$ cat config.mk
export PLATFORM = ihp-sg13g2
export DESIGN_NAME = multicycle_control
export DESIGN_NICKNAME = d
export VERILOG_FILES = /design/src/rtl/multicycle_control.sv
export SDC_FILE = /design/constraint.sdc
export NUM_CORES = 1
export LEC_CHECK = 0
export BUFFER_PORTS_ARGS = -buffer_cell sg13g2_buf_4
export CORE_AREA = 18 18 142 145
export CTS_CLUSTER_SIZE = 8
export DETAILED_ROUTE_END_ITERATION = 10
export DIE_AREA = 0 0 160 163
export PLACE_DENSITY_LB_ADDON = 0.25
export SKIP_LAST_GASP = 1
export SLEW_MARGIN = 15
export SYNTH_ARGS = -nofsm -noshare
export SYNTH_HDL_FRONTEND = slang
export SYNTH_SLANG_ARGS = --single-unit
$ cat constraint.sdc
create_clock -name clk -period 1.45 [get_ports clk]
set_input_delay 0.3625 -clock clk [delete_from_list [all_inputs] [get_ports clk]]
set_output_delay 0.3625 -clock clk [all_outputs]
set_load 0.03 [all_outputs]
$ cat src/rtl/multicycle_control.sv
// Multi-cycle sequencer for the 8x8 register file: fetch, decode, execute,
// writeback, with PC/branch/jump handling and a sticky halt state.
`timescale 1ns/1ps
module multicycle_control #(
  parameter int unsigned N   = 8,
  parameter int unsigned PCW = 8
) (
  input  logic           clk,
  input  logic           rst,
  input  logic           run,
  output logic [PCW-1:0] imem_addr,
  input  logic [15:0]    imem_data,
  output logic [2:0]     ra1,
  output logic [2:0]     ra2,
  input  logic [N-1:0]   rd1,
  input  logic [N-1:0]   rd2,
  output logic [2:0]     wa3,
  output logic           we3,
  output logic [N-1:0]   wd3,
  output logic [PCW-1:0] pc,
  output logic           halted,
  output logic [2:0]     state_dbg
);

  localparam logic [3:0] OP_ADD  = 4'h1;
  localparam logic [3:0] OP_SUB  = 4'h2;
  localparam logic [3:0] OP_AND  = 4'h3;
  localparam logic [3:0] OP_OR   = 4'h4;
  localparam logic [3:0] OP_SLT  = 4'h5;
  localparam logic [3:0] OP_ADDI = 4'h6;
  localparam logic [3:0] OP_BEQ  = 4'h7;
  localparam logic [3:0] OP_JMP  = 4'h8;
  localparam logic [3:0] OP_HALT = 4'hF;

  typedef enum logic [2:0] {
    S_IDLE      = 3'd0,
    S_FETCH     = 3'd1,
    S_DECODE    = 3'd2,
    S_EXECUTE   = 3'd3,
    S_WRITEBACK = 3'd4,
    S_HALT      = 3'd5
  } state_t;

  state_t         state_q;
  logic [PCW-1:0] pc_q;
  logic [15:0]    ir_q;
  logic [N-1:0]   a_q;
  logic [N-1:0]   b_q;
  logic           we3_q;
  logic [2:0]     wa3_q;
  logic [N-1:0]   wd3_q;  // holds ALUOut for the writeback cycle
  logic           halted_q;

  logic [3:0]     op;
  logic [2:0]     rd;
  logic [2:0]     rs1;
  logic [2:0]     rs2;
  logic [N-1:0]   imm_n;
  logic [PCW-1:0] imm_pc;
  logic [N-1:0]   alu_d;
  logic           is_alu;

  assign op     = ir_q[15:12];
  assign rd     = ir_q[11:9];
  assign rs1    = ir_q[8:6];
  assign rs2    = ir_q[5:3];
  assign imm_n  = {{(N-6){ir_q[5]}}, ir_q[5:0]};
  assign imm_pc = {{(PCW-6){ir_q[5]}}, ir_q[5:0]};
  assign is_alu = (op != 4'h0) && (op <= OP_ADDI);

  assign imem_addr = pc_q;
  assign pc        = pc_q;
  assign we3       = we3_q;
  assign wa3       = wa3_q;
  assign wd3       = wd3_q;
  assign halted    = halted_q;
  assign state_dbg = state_q;

  // Register file read ports; BEQ compares R[rd] against R[rs1]
  always_comb begin
    ra1 = rs1;
    ra2 = rs2;
    if (op == OP_BEQ) begin
      ra1 = rd;
      ra2 = rs1;
    end
  end

  // ALU result from the latched operands, modulo 2^N
  always_comb begin
    alu_d = '0;
    case (op)
      OP_ADD:  alu_d = a_q + b_q;
      OP_SUB:  alu_d = a_q - b_q;
      OP_AND:  alu_d = a_q & b_q;
      OP_OR:   alu_d = a_q | b_q;
      OP_SLT:  alu_d = ($signed(a_q) < $signed(b_q)) ? N'(1) : '0;
      OP_ADDI: alu_d = a_q + imm_n;
      default: alu_d = '0;
    endcase
  end

  // Sequencer state, PC, instruction/operand latches and registered write port
  always_ff @(posedge clk or posedge rst) begin
    if (rst) begin
      state_q  <= S_IDLE;
      pc_q     <= '0;
      ir_q     <= '0;
      a_q      <= '0;
      b_q      <= '0;
      we3_q    <= 1'b0;
      wa3_q    <= '0;
      wd3_q    <= '0;
      halted_q <= 1'b0;
    end else begin
      case (state_q)
        S_IDLE: begin
          if (run) state_q <= S_FETCH;
        end
        S_FETCH: begin
          ir_q    <= imem_data;
          pc_q    <= pc_q + PCW'(1);
          state_q <= S_DECODE;
        end
        S_DECODE: begin
          a_q     <= rd1;
          b_q     <= rd2;
          state_q <= S_EXECUTE;
        end
        S_EXECUTE: begin
          if (is_alu) begin
            we3_q   <= (rd != 3'd0);
            wa3_q   <= rd;
            wd3_q   <= alu_d;
            state_q <= S_WRITEBACK;
          end else if (op == OP_HALT) begin
            halted_q <= 1'b1;
            state_q  <= S_HALT;
          end else begin
            if ((op == OP_BEQ) && (a_q == b_q)) pc_q <= pc_q + imm_pc;
            if (op == OP_JMP) pc_q <= PCW'(ir_q[7:0]);
            state_q <= run ? S_FETCH : S_IDLE;
          end
        end
        S_WRITEBACK: begin
          we3_q   <= 1'b0;
          wa3_q   <= '0;
          wd3_q   <= '0;
          state_q <= run ? S_FETCH : S_IDLE;
        end
        S_HALT: begin
          state_q <= S_HALT;
        end
        default: begin
          state_q <= S_IDLE;
        end
      endcase
    end
  end

endmodule

==> summary.txt, run 1 <==
Outcome
  • Outcome: finished, violations left
  • Failing checks: negative setup slack

STA
  • Fin crit share: 108%
  • Least-Margin Pin Slew: 0.380 ns
  • Pins over their fanout limit: 0
  • Skew final: 0.0122 ns
  • Hold violation count in the final report: 0
  • # setup viols final: 4
  • RSZ-0062 raised after global routing: true
  • Relative slew slack: roughly 85%
  • Peak Freq: 636 MHz
  • Final Max Slew Viols: 0
  • Setup WS post-layout: -0.123 ns
  • Final min period: 1.57 ns
  • Setup TNS: -0.251 ns

Setup path
  • Worst Path Required: approximately 1.6 ns
  • Crit path DAT: between 1.5 and 2 ns
  • Crit path max-delay cell type: dfrbpq_2
  • Worst path cell trace: or2_2 > nor3_2 > buf_1 > buf_1 > nor3_1 > a22oi_1 > nand3_1 > buf_2 > nand4_1 > nand4_1 > a221oi_1
  • Critical path fanouts, max: 6
  • CP Capture Type: flip-flop
  • Crit Path Category: flip-flop to flip-flop
  • Largest stage delay, worst path: 0.20 ns
  • Crit path launch type: flip-flop

Cells and area
  • # fillers: 795
  • Area Overhead vs Synth: 26.5%
  • Share of layout cells above drive strength 1: between 20% and 30%
  • Fin nets: 788
  • Final Core Density: 65.9%
  • N_diodes: 0
  • Post-route cell area: 10100 um2

Pwr
  • P_leak: 0.394 uW
  • P per Cell Area: 1090 nW/um2
  • Peak supply drop: 16000 uV
  • Tot Pwr: 11100 uW

Route
  • Wirelength per Cell: 26.0 um
  • ANT nets after route: 0
  • Routed vias/inst: about 6.3
  • Vias: 4776
  • Initial DRC count: 349
  • DR top layer: Metal4
  • WL Metal2: 9.96 mm
  • DR DRC count: 0
  • DR WL Metal3: 8.65 mm
  • Final WL: between 15 and 20 mm
  • WL Metal4: 1.11 mm
  • 1st-pass router iterations: 5

Synth
  • Netlist cell types: 42
  • Register area share after synthesis: 34.2%
  • Most frequent cells after synthesis: o21ai_1, dfrbpq_1, nand2_1, a21oi_1, nor2_1
  • Synth area leader: dfrbpq_1
  • Synth Warn #: 1
  • Top-count cell post-synth: o21ai_1
  • Mapped cell area: 8010 um2
  • Flops & latches, synth: 56
  • Post-synthesis cell count: about 560
  • Synthesized net count: ~600
  • Top_reg_cell synth: dfrbpq_1
  • Syn avg cell area: 14.2 um2
  • Synth top area share: 34.2%
  • Synth area leaders: dfrbpq_1, o21ai_1, nand2_1

Clock tree
  • CTS sink cnt: 56
  • Clock root cell: buf_4
  • Cts bufs inserted: 9
  • H-tree depth: 3
  • # hold bufs at CTS: 0
  • Latest clock arrival within the worst-skew pair: roughly 0.25 ns
  • Clk slew on worst S/H paths: around 0.060 ns
  • Maximum buffer depth of the clock tree: 2
  • CTS tree: done

Placement
  • I/O Buffers: 72
  • Dpl cell area: ~9400 um2
  • Routability congestion estimate: around 0.52
  • Dpl hpwl: 15.1 mm

Global route
  • First-pass GRT wire length: 30.6 mm
  • Largest net degree at the start of global routing: 9
  • Global-route usage over all layers: between 10 and 15%
  • Vias in the first global route: between 4000 and 5000
  • Initial antenna violation count: 0
  • Gr ovfl total: 0

Floorplanning
  • Core ar.: between 15000 and 20000 um2
  • Chip height: 163 um
  • # Taps: 0
  • Chip Width: 160 um
  • Die area: ~26000 um2
  • Top-level I/O count: 73
  • Initial Util: 52.1%
  • Cell row count: 33

Hold path
  • Worst min path class: input port to flip-flop

Run
  • Number of max-cap violations: 0
-- what timing repair did --
item | CTS | global route
pin swaps | 20 | 42
setup buffers | 19 | 27
setup endpoints to repair | 13 | 25
resized for setup | 22 | 37
-- stage by stage --
step | worst slack (ns) | hold slack (ns) | instances
floorplan | 0.000709 | 0.309 | 563
global placement | -0.0303 | 0.277 | 701
detailed placement | -0.0975 | 0.282 | 701
CTS | -0.0720 | 0.249 | 736
global route | -0.195 | 0.225 | 758
finish | -0.123 | 0.260 | 758
-- final timing paths --
path	slack [ns]	end	startpoint	cells past startpoint
max in group asynchronous	0.64	a_q[3]$_DFFE_PP0P_	rst	4
max	-0.12	wd3[6]$_DFFE_PP0P_	ir_q[12]$_DFFE_PP0P_	11
min reg2reg	0.29	halted$_DFFE_PP0P_	halted$_DFFE_PP0P_	2
max reg2reg	-0.12	wd3[6]$_DFFE_PP0P_	ir_q[12]$_DFFE_PP0P_	11
min in group asynchronous	0.58	ir_q[5]$_DFFE_PP0P_	rst	3
min	0.26	b_q[2]$_DFFE_PP0P_	rd2[2]	3
-- layout by cell type, fill, tap and decap left out, types with 8 or more instances in the layout --
| cell | n |
|---|---|
| and2_1 | 9 |
| buf_1 | 133 |
| nand4_1 | 9 |
| nand2b_1 | 12 |
| xnor2_1 | 26 |
| a21o_1 | 13 |
| dfrbpq_2 | 13 |
| nor3_2 | 13 |
| nor2_1 | 26 |
| a21oi_2 | 10 |
| mux2_1 | 19 |
| buf_2 | 23 |
| nand3_1 | 15 |
| o21ai_1 | 70 |
| inv_1 | 27 |
| nor3_1 | 23 |
| a221oi_1 | 12 |
| buf_4 | 87 |
| xor2_1 | 8 |
| a21oi_1 | 29 |
| nand2_1 | 52 |
| a22oi_1 | 16 |
| dfrbpq_1 | 43 |
| nor2_2 | 9 |
-- flip-flops by register name (all words and copies together) (netlist names) --
register,count
a_q,8
b_q,8
halted,1
imem_addr,8
ir_q,16
state_dbg,3
wa3,3
wd3,8
we3,1
-- worst max-delay path, delay by kind of cell (launching register included) --
family | cells | cell delay (ns)
AND/OR/NAND/NOR | 6 | 0.64
AO/OA/AOI/OAI | 2 | 0.31
buffers and inverters | 3 | 0.29
flip-flops | 1 | 0.20
-- kinds of logic after synthesis --
kind of cell | share of synthesized area [%]
AOI/OAI and AO/OA | 19.2
buffers and inverters | 10.5
and+or+nand+nor | 25.1
xor gates and xnor gates | 6.16
muxes | 4.80
DFF | 34.2
-- cell type report --
class	count	area (um2)	area share (%)
repair buffers	234	2420	23.9
multi-input cells	421	4590	45.3
clock buffers	16	181	1.79
flip-flops and latches	56	2770	27.3
inverters	31	176	1.74
-- metal layers --
metal	vias to the layer above	GRT usage, %
Metal5	-	0
Metal4	0	0.178
Metal3	206	15.8
Metal2	2183	26.0
Metal1	2387	-
-- power by group --
group          switching [uW]  internal [uW]  total (uW)
clock network             389            284         673
logic                    3810           3060        6870
registers                 421           3100        3520
Power figures use the tool's default switching activity.
==> run 2, diff against run 1 <==
Settings changed: ABC_AREA from default to 1, BUFFER_PORTS_ARGS -buffer_cell sg13g2_buf_4 to default, CORE_AREA 18 18 142 145 to 18 18 127 130, DIE_AREA 0 0 160 163 to 0 0 145 148, DONT_BUFFER_PORTS from default to 1.
==> summary.txt, run 2 <==
Setup path
  • Number of buffers and inverters on the critical path: 3
  • Crit path DAT: ~1.8 ns
  • Crit path launch type: flip-flop
  • FF-to-FF path depth: 21
  • Most frequent CP cell: nand2_2
  • Crit path max-delay family: simple AND/OR/NAND/NOR gates
  • Crit path max-delay cell type: dfrbpq_2
  • Crit Path Category: flip-flop to flip-flop
  • Largest stage delay, worst path: 0.20 ns
  • Worst path depth: 21
  • Worst Path Required: 1.57 ns
  • Critical path fanouts, max: 4
  • CP Capture Type: flip-flop
  • Worst path cell trace: inv_2 > nor2_2 > nand2_2 > buf_1 > buf_1 > o21ai_1 > xnor2_1 > nand2_2 > nand2_2 > nand2_2 > nand2_2 > nand2_2 > nand2_2 > nand2_2 > nand2_2 > nand2_2 > nand3_1 > nand3_1 > nand2_1 > nand2_2 > nand2_2

Clock tree
  • CTS tree: done
  • # hold bufs at CTS: 0
  • Clock root cell: buf_4
  • Clk slew on worst S/H paths: 0.06 ns
  • Cts bufs inserted: 9
  • CTS sink cnt: 56
  • Maximum buffer depth of the clock tree: 2
  • H-tree depth: 3
  • Latest clock arrival within the worst-skew pair: 0.24 ns

STA
  • Pins over their fanout limit: 0
  • Peak Freq: 590 MHz
  • Setup WS post-layout: -0.245 ns
  • RSZ-0062 raised after global routing: true
  • Final min period: 1.70 ns
  • Skew final: 0.00906 ns
  • Hold violation count in the final report: 0
  • Final Max Slew Viols: 0
  • Least-Margin Pin Slew: 0.389 ns
  • Fin crit share: 117%
  • # setup viols final: 18
  • Relative slew slack: 84.5%

Floorplanning
  • Die area: 21500 um2
  • Chip Width: 145 um
  • # Taps: 0
  • Top-level I/O count: 73
  • Cell row count: 29
  • Chip height: 148 um
  • Initial Util: between 50 and 60%
  • Core ar.: approximately 12000 um2

Global route
  • Gr ovfl total: 0
  • First-pass GRT wire length: 22.8 mm
  • Initial antenna violation count: 0
  • Vias in the first global route: between 3000 and 4000
  • Global-route usage over all layers: 9.21%
  • Largest net degree at the start of global routing: 9

Pwr
  • Peak supply drop: 16000 uV
  • P_leak: 0.291 uW
  • P per Cell Area: 1190 nW/um2
  • Tot Pwr: 9380 uW

Cells and area
  • # fillers: 626
  • Share of layout cells above drive strength 1: between 10% and 20%
  • N_diodes: 0
  • Most flop-heavy register: ir_q
  • Fin nets: 670
  • Storage element area: 2750 um2
  • Commonest non-fill, non-tap cell in the layout: buf_1
  • Footprint of the multi-input gates: 3330 um2
  • Commonest non-fill, non-tap cells in the layout: buf_1, nand2_1, inv_1
  • Max FFs per register: 16
  • Fin cells: between 600 and 700
  • Area Overhead vs Synth: 20.3%

Synth
  • Mapped cell area: 6550 um2
  • Flops & latches, synth: 56
  • Synthesized net count: 539
  • Synth top area share: 41.9%
  • Most frequent cells after synthesis: nand2_1, inv_1, dfrbpq_1, nor2_1
  • Top_reg_cell synth: dfrbpq_1
  • Synth area leaders: dfrbpq_1, nand2_1, a21oi_1
  • Post-synthesis cell count: 504
  • Register area share after synthesis: 41.9%
  • Synth Warn #: 1
  • Netlist cell types: 29
  • Syn avg cell area: 13.0 um2
  • Top-count cell post-synth: nand2_1
  • Synth area leader: dfrbpq_1

Route
  • DR top layer: Metal5
  • 1st-pass router iterations: 5
  • ANT nets after route: 0
  • WL Metal2: 7.25 mm
  • Final WL: 14.3 mm
  • DR DRC count: 0
  • Routed vias/inst: 5.88
  • DR WL Metal3: between 6 and 7 mm
  • Wirelength per Cell: 22.4 um
  • Initial DRC count: 287
  • WL Metal4: 773 um
  • Vias: roughly 3800

Hold path
  • Worst min path class: input port to flip-flop
  • Hold path cells: 2

Placement
  • Dpl hpwl: 10.9 mm
  • I/O Buffers: 0
  • Routability congestion estimate: 0.494
  • Placed insts: 580

Outcome
  • Failing checks: negative setup slack
  • Outcome: finished, violations left

Run
  • Number of max-cap violations: 0
run 2: cell types whose count changed after synthesis, moves of 15 or more:
cell	delta
o21ai_1	-26
nor2_1	+21
nor3_1	-24
nand2_1	+37
inv_1	+39
mux2_1	-15
run 2: per-stage QoR:
stage / instance area, um2 / worst slack [ns] / hold WS (ns) / utilization (%) / setup TNS, ns
floorplan: 6560 / -0.0819 / 0.281 / - / -0.139
global placement: 7150 / -0.0980 / 0.291 / 60.1 / -0.216
detailed placement: 7150 / -0.144 / 0.307 / 60.1 / -0.425
CTS: 7660 / -0.156 / 0.215 / 64.4 / -1.31
global route: 7880 / -0.377 / 0.196 / 66.3 / -3.97
finish: 7880 / -0.245 / 0.226 / 66.3 / -1.82
run 2: worst paths after layout:
check,endpoint,start,slack (ns)
hold / removal,b_q[0]$_DFFE_PP0P_,rd2[0],0.23
min in group asynchronous,a_q[1]$_DFFE_PP0P_,rst,0.31
hold reg to reg,ir_q[8]$_DFFE_PP0P_,ir_q[8]$_DFFE_PP0P_,0.33
setup / recovery,wd3[7]$_DFFE_PP0P_,ir_q[13]$_DFFE_PP0P_,-0.25
max in group asynchronous,a_q[5]$_DFFE_PP0P_,rst,0.72
setup reg to reg,wd3[7]$_DFFE_PP0P_,ir_q[13]$_DFFE_PP0P_,-0.25
run 2: logic make-up after synthesis:
group | Yosys count | synth area share [%]
mux | 4 | 1.11
buf+inv | 96 | 9.09
xor+xnor | 20 | 4.43
simple gates | 221 | 27.7
flops | 56 | 41.9
compound gates | 107 | 15.8
run 2: where the power goes:
part,internal [uW],switching [uW],total [uW]
clock,276,350,626
sequential,3130,590,3720
combinational,2070,2970,5040
total,5470,3910,9380
run 2: area by class of cell:
| class | count | area share (%) |
|---|---|---|
| Sequential cell | 56 | 34.9 |
| Clock buffer | 15 | 2.21 |
| Timing Repair Buffer | 146 | 15.4 |
| Multi-Input combinational cell | 352 | 42.2 |
| Inverter | 70 | 5.25 |
run 2: worst reg2reg max path, stage delays in order (launching register included):
cell and delay, ns:
dfrbpq_2 0.20, inv_2 0.03, nor2_2 0.09, nand2_2 0.10, buf_1 0.09, buf_1 0.07, o21ai_1 0.12, xnor2_1 0.15
nand2_2 0.08, nand2_2 0.06, nand2_2 0.05, nand2_2 0.04, nand2_2 0.05, nand2_2 0.04, nand2_2 0.05, nand2_2 0.05
nand2_2 0.06, nand3_1 0.05, nand3_1 0.09, nand2_1 0.06, nand2_2 0.05, nand2_2 0.03
run 2: timing repair:
action                     in CTS  in global routing
setup buffers                  30                 18
pin swaps                      23                 20
gates resized for setup        20                 33
setup endpoints to repair      15                 26
hold endpoints to repair        0                  0
run 2: per-layer routing:
layer / up-vias / global-route usage, %
Metal1: 1940 / -
Metal2: 1649 / 24.1
Metal3: 166 / 14.1
Metal4: 4 / 0.0660
Metal5: - / 0
==> run 3, diff against run 2 <==
Settings changed: ABC_AREA 1 to 0, CORE_AREA 18 18 127 130 to 18 18 137 140, DIE_AREA 0 0 145 148 to 0 0 155 158.
==> summary.txt, run 3 (synthesized netlist as in run 1, its figures left out) <==
Setup path
  • FF-to-FF path depth: 11
  • Crit path max-delay cell type: dfrbpq_2
  • Most frequent CP cell: buf_2
  • Worst path cell trace: and2_2 > nand2_2 > buf_1 > a22oi_1 > buf_2 > o21ai_1 > nand3_1 > buf_2 > a21o_1 > nand4_1 > a221oi_1
  • Largest stage delay, worst path: approximately 0.23 ns
  • Worst Path Required: 1.54 ns
  • CP Capture Type: flip-flop
  • Reg-to-reg endpoint: wd3[6]$_DFFE_PP0P_
  • Crit Path Category: flip-flop to flip-flop
  • Crit path launch type: flip-flop
  • R2R setup slack: -0.21 ns
  • Critical path fanouts, max: 6
  • Reg2Reg Launch Point: ir_q[13]$_DFFE_PP0P_
  • Crit path DAT: 1.75 ns

Route
  • 1st-pass router iterations: 4
  • Final WL: approximately 19 mm
  • Vias: about 4600
  • Initial DRC count: between 300 and 400
  • ANT nets after route: 0
  • DR DRC count: 0
  • Wirelength per Cell: 27.1 um
  • Routed vias/inst: 6.58

Cells and area
  • Commonest non-fill, non-tap cell in the layout: buf_1
  • Max FFs per register: 16
  • Most flop-heavy register: ir_q
  • Share of layout cells above drive strength 1: approximately 17%
  • Fin cells: roughly 700
  • Commonest non-fill, non-tap cells in the layout: buf_1, o21ai_1, nand2_1
  • Fin nets: 725
  • N_diodes: 0
  • Area Overhead vs Synth: 14.4%

Clock tree
  • Maximum buffer depth of the clock tree: 2
  • Clk slew on worst S/H paths: roughly 0.060 ns
  • CTS sink cnt: 56
  • Latest clock arrival within the worst-skew pair: 0.24 ns
  • Cts bufs inserted: 9
  • # hold bufs at CTS: 0
  • H-tree depth: 3
  • Clock root cell: buf_4
  • CTS tree: done

Outcome
  • Outcome: finished, violations left
  • Failing checks: negative setup slack

Floorplanning
  • Core ar.: 14300 um2
  • Initial Util: a little under three fifths
  • Die area: 24500 um2
  • Top-level I/O count: 73
  • Cell row count: 32
  • # Taps: 0
  • Chip height: ~160 um
  • Chip Width: 155 um

Pwr
  • Part of the power in combinational logic: 59.9%
  • Sequential share of power: between 30% and 40%
  • Internal: 6160 uW
  • P per Cell Area: 1170 nW/um2
  • Clock Power Share: slightly above 6%
  • Sw Ratio: 42.4%
  • Peak supply drop: 22000 uV
  • P_leak: 0.372 uW
  • Switching power: 4530 uW

Placement
  • I/O Buffers: 0
  • Setup WS pre-CTS: -0.138 ns
  • Placed insts: roughly 640
  • Routability congestion estimate: 0.495
  • Dpl hpwl: roughly 15 mm

STA
  • Hold violation count in the final report: 0
  • Final min period: 1.66 ns
  • Least-Margin Pin Slew: 0.404 ns
  • # setup viols final: 13
  • Pins over their fanout limit: 0
  • Final Max Slew Viols: 0
  • Fin crit share: 114%
  • Relative slew slack: 83.9%
  • Skew final: 0.00632 ns
  • Peak Freq: roughly 600 MHz
  • Min Hold Slack: 0.217 ns
  • RSZ-0062 raised after global routing: true
  • Setup WS post-layout: -0.210 ns

Global route
  • Global-route usage over all layers: 10.4%
  • Global Route Metal4 Usage: 0%
  • Gr ovfl total: 0
  • Initial antenna violation count: 0
  • Largest net degree at the start of global routing: 9
  • Most used routing layer: Metal2
  • Grt Metal3 use: 16.3%
  • Vias in the first global route: 4348
  • Metal2 global-route usage: 26.8%
  • First-pass GRT wire length: 29.1 mm

Hold path
  • Sink of the worst hold path: b_q[6]$_DFFE_PP0P_
  • Worst min path class: input port to flip-flop
  • Start point of the worst hold path: rd2[6]
  • Hold path cells: 2

Run
  • Number of max-cap violations: 0
## run 3: cell types whose count changed in the layout (fill, tap and decap cells not counted), sizes merged, moves of 17 or more
cell / delta
buf: +26
inv: -39
mux2: +17
nand2: -48
nor2: -21
nor3: +32
o21ai: +26
## run 3: what timing repair did
item                       CTS  global route
gates resized for setup     25            36
pin swaps                   22            32
setup buffers               21            25
setup endpoints to repair   14            25
## run 3: critical path, delay by kind of cell (launching register included)
family          cells  cell delay [ns]
simple gates        4             0.49
buf+inv             3             0.31
compound gates      4             0.50
flops               1             0.23
## run 3: area by class of cell
| class | count | area (um2) |
|---|---|---|
| clock buffer | 16 | 181 |
| fill | 758 | 5170 |
| inverter | 31 | 180 |
| multi-input combinational | 421 | 4540 |
| sequential | 56 | 2770 |
| timing repair buffer | 171 | 1500 |
## run 3: per-layer routing
layer   up-vias  wire length [um]
Metal1     2266                 -
Metal2     2090              9320
Metal3      211              8200
Metal4        4              1330
Metal5        -                23
## run 3: worst max-delay path by stage
stage,from,depth (start not counted),slack [ns],endpoint
6_report,ir_q[13]$_DFFE_PP0P_,11,-0.21,wd3[6]$_DFFE_PP0P_
5_1_grt,ir_q[13]$_DFFE_PP0P_,10,-0.31,wd3[6]$_DFFE_PP0P_
4_1_cts,ir_q[12]$_DFFE_PP0P_,10,-0.14,wd3[6]$_DFFE_PP0P_
3_5_place_dp,ir_q[13]$_DFFE_PP0P_,10,-0.14,wd3[6]$_DFFE_PP0P_
3_3_place_gp,ir_q[13]$_DFFE_PP0P_,9,-0.06,wd3[6]$_DFFE_PP0P_
2_1_floorplan,ir_q[13]$_DFFE_PP0P_,11,0.0007,imem_addr[5]$_DFFE_PP0P_
## run 3: per-stage QoR
step	cell area [um2]	TNS, ns	util, %	total power [uW]
finish	9170	-1.09	63.9	10700
global route	9170	-2.48	63.9	11400
CTS	8870	-1.06	61.9	10200
detailed placement	8480	-0.422	59.1	9300
global placement	8480	-0.0676	59.1	9140
floorplan	8020	0	-	7920
## run 3: power groups by stage
stage	sequential (uW)	clock, uW	combinational, uW
finish	3640	651	6400
global route	3710	734	6940
CTS	3620	666	5870
detailed placement	3640	0	5660
global placement	3620	0	5520
floorplan	3570	0	4350
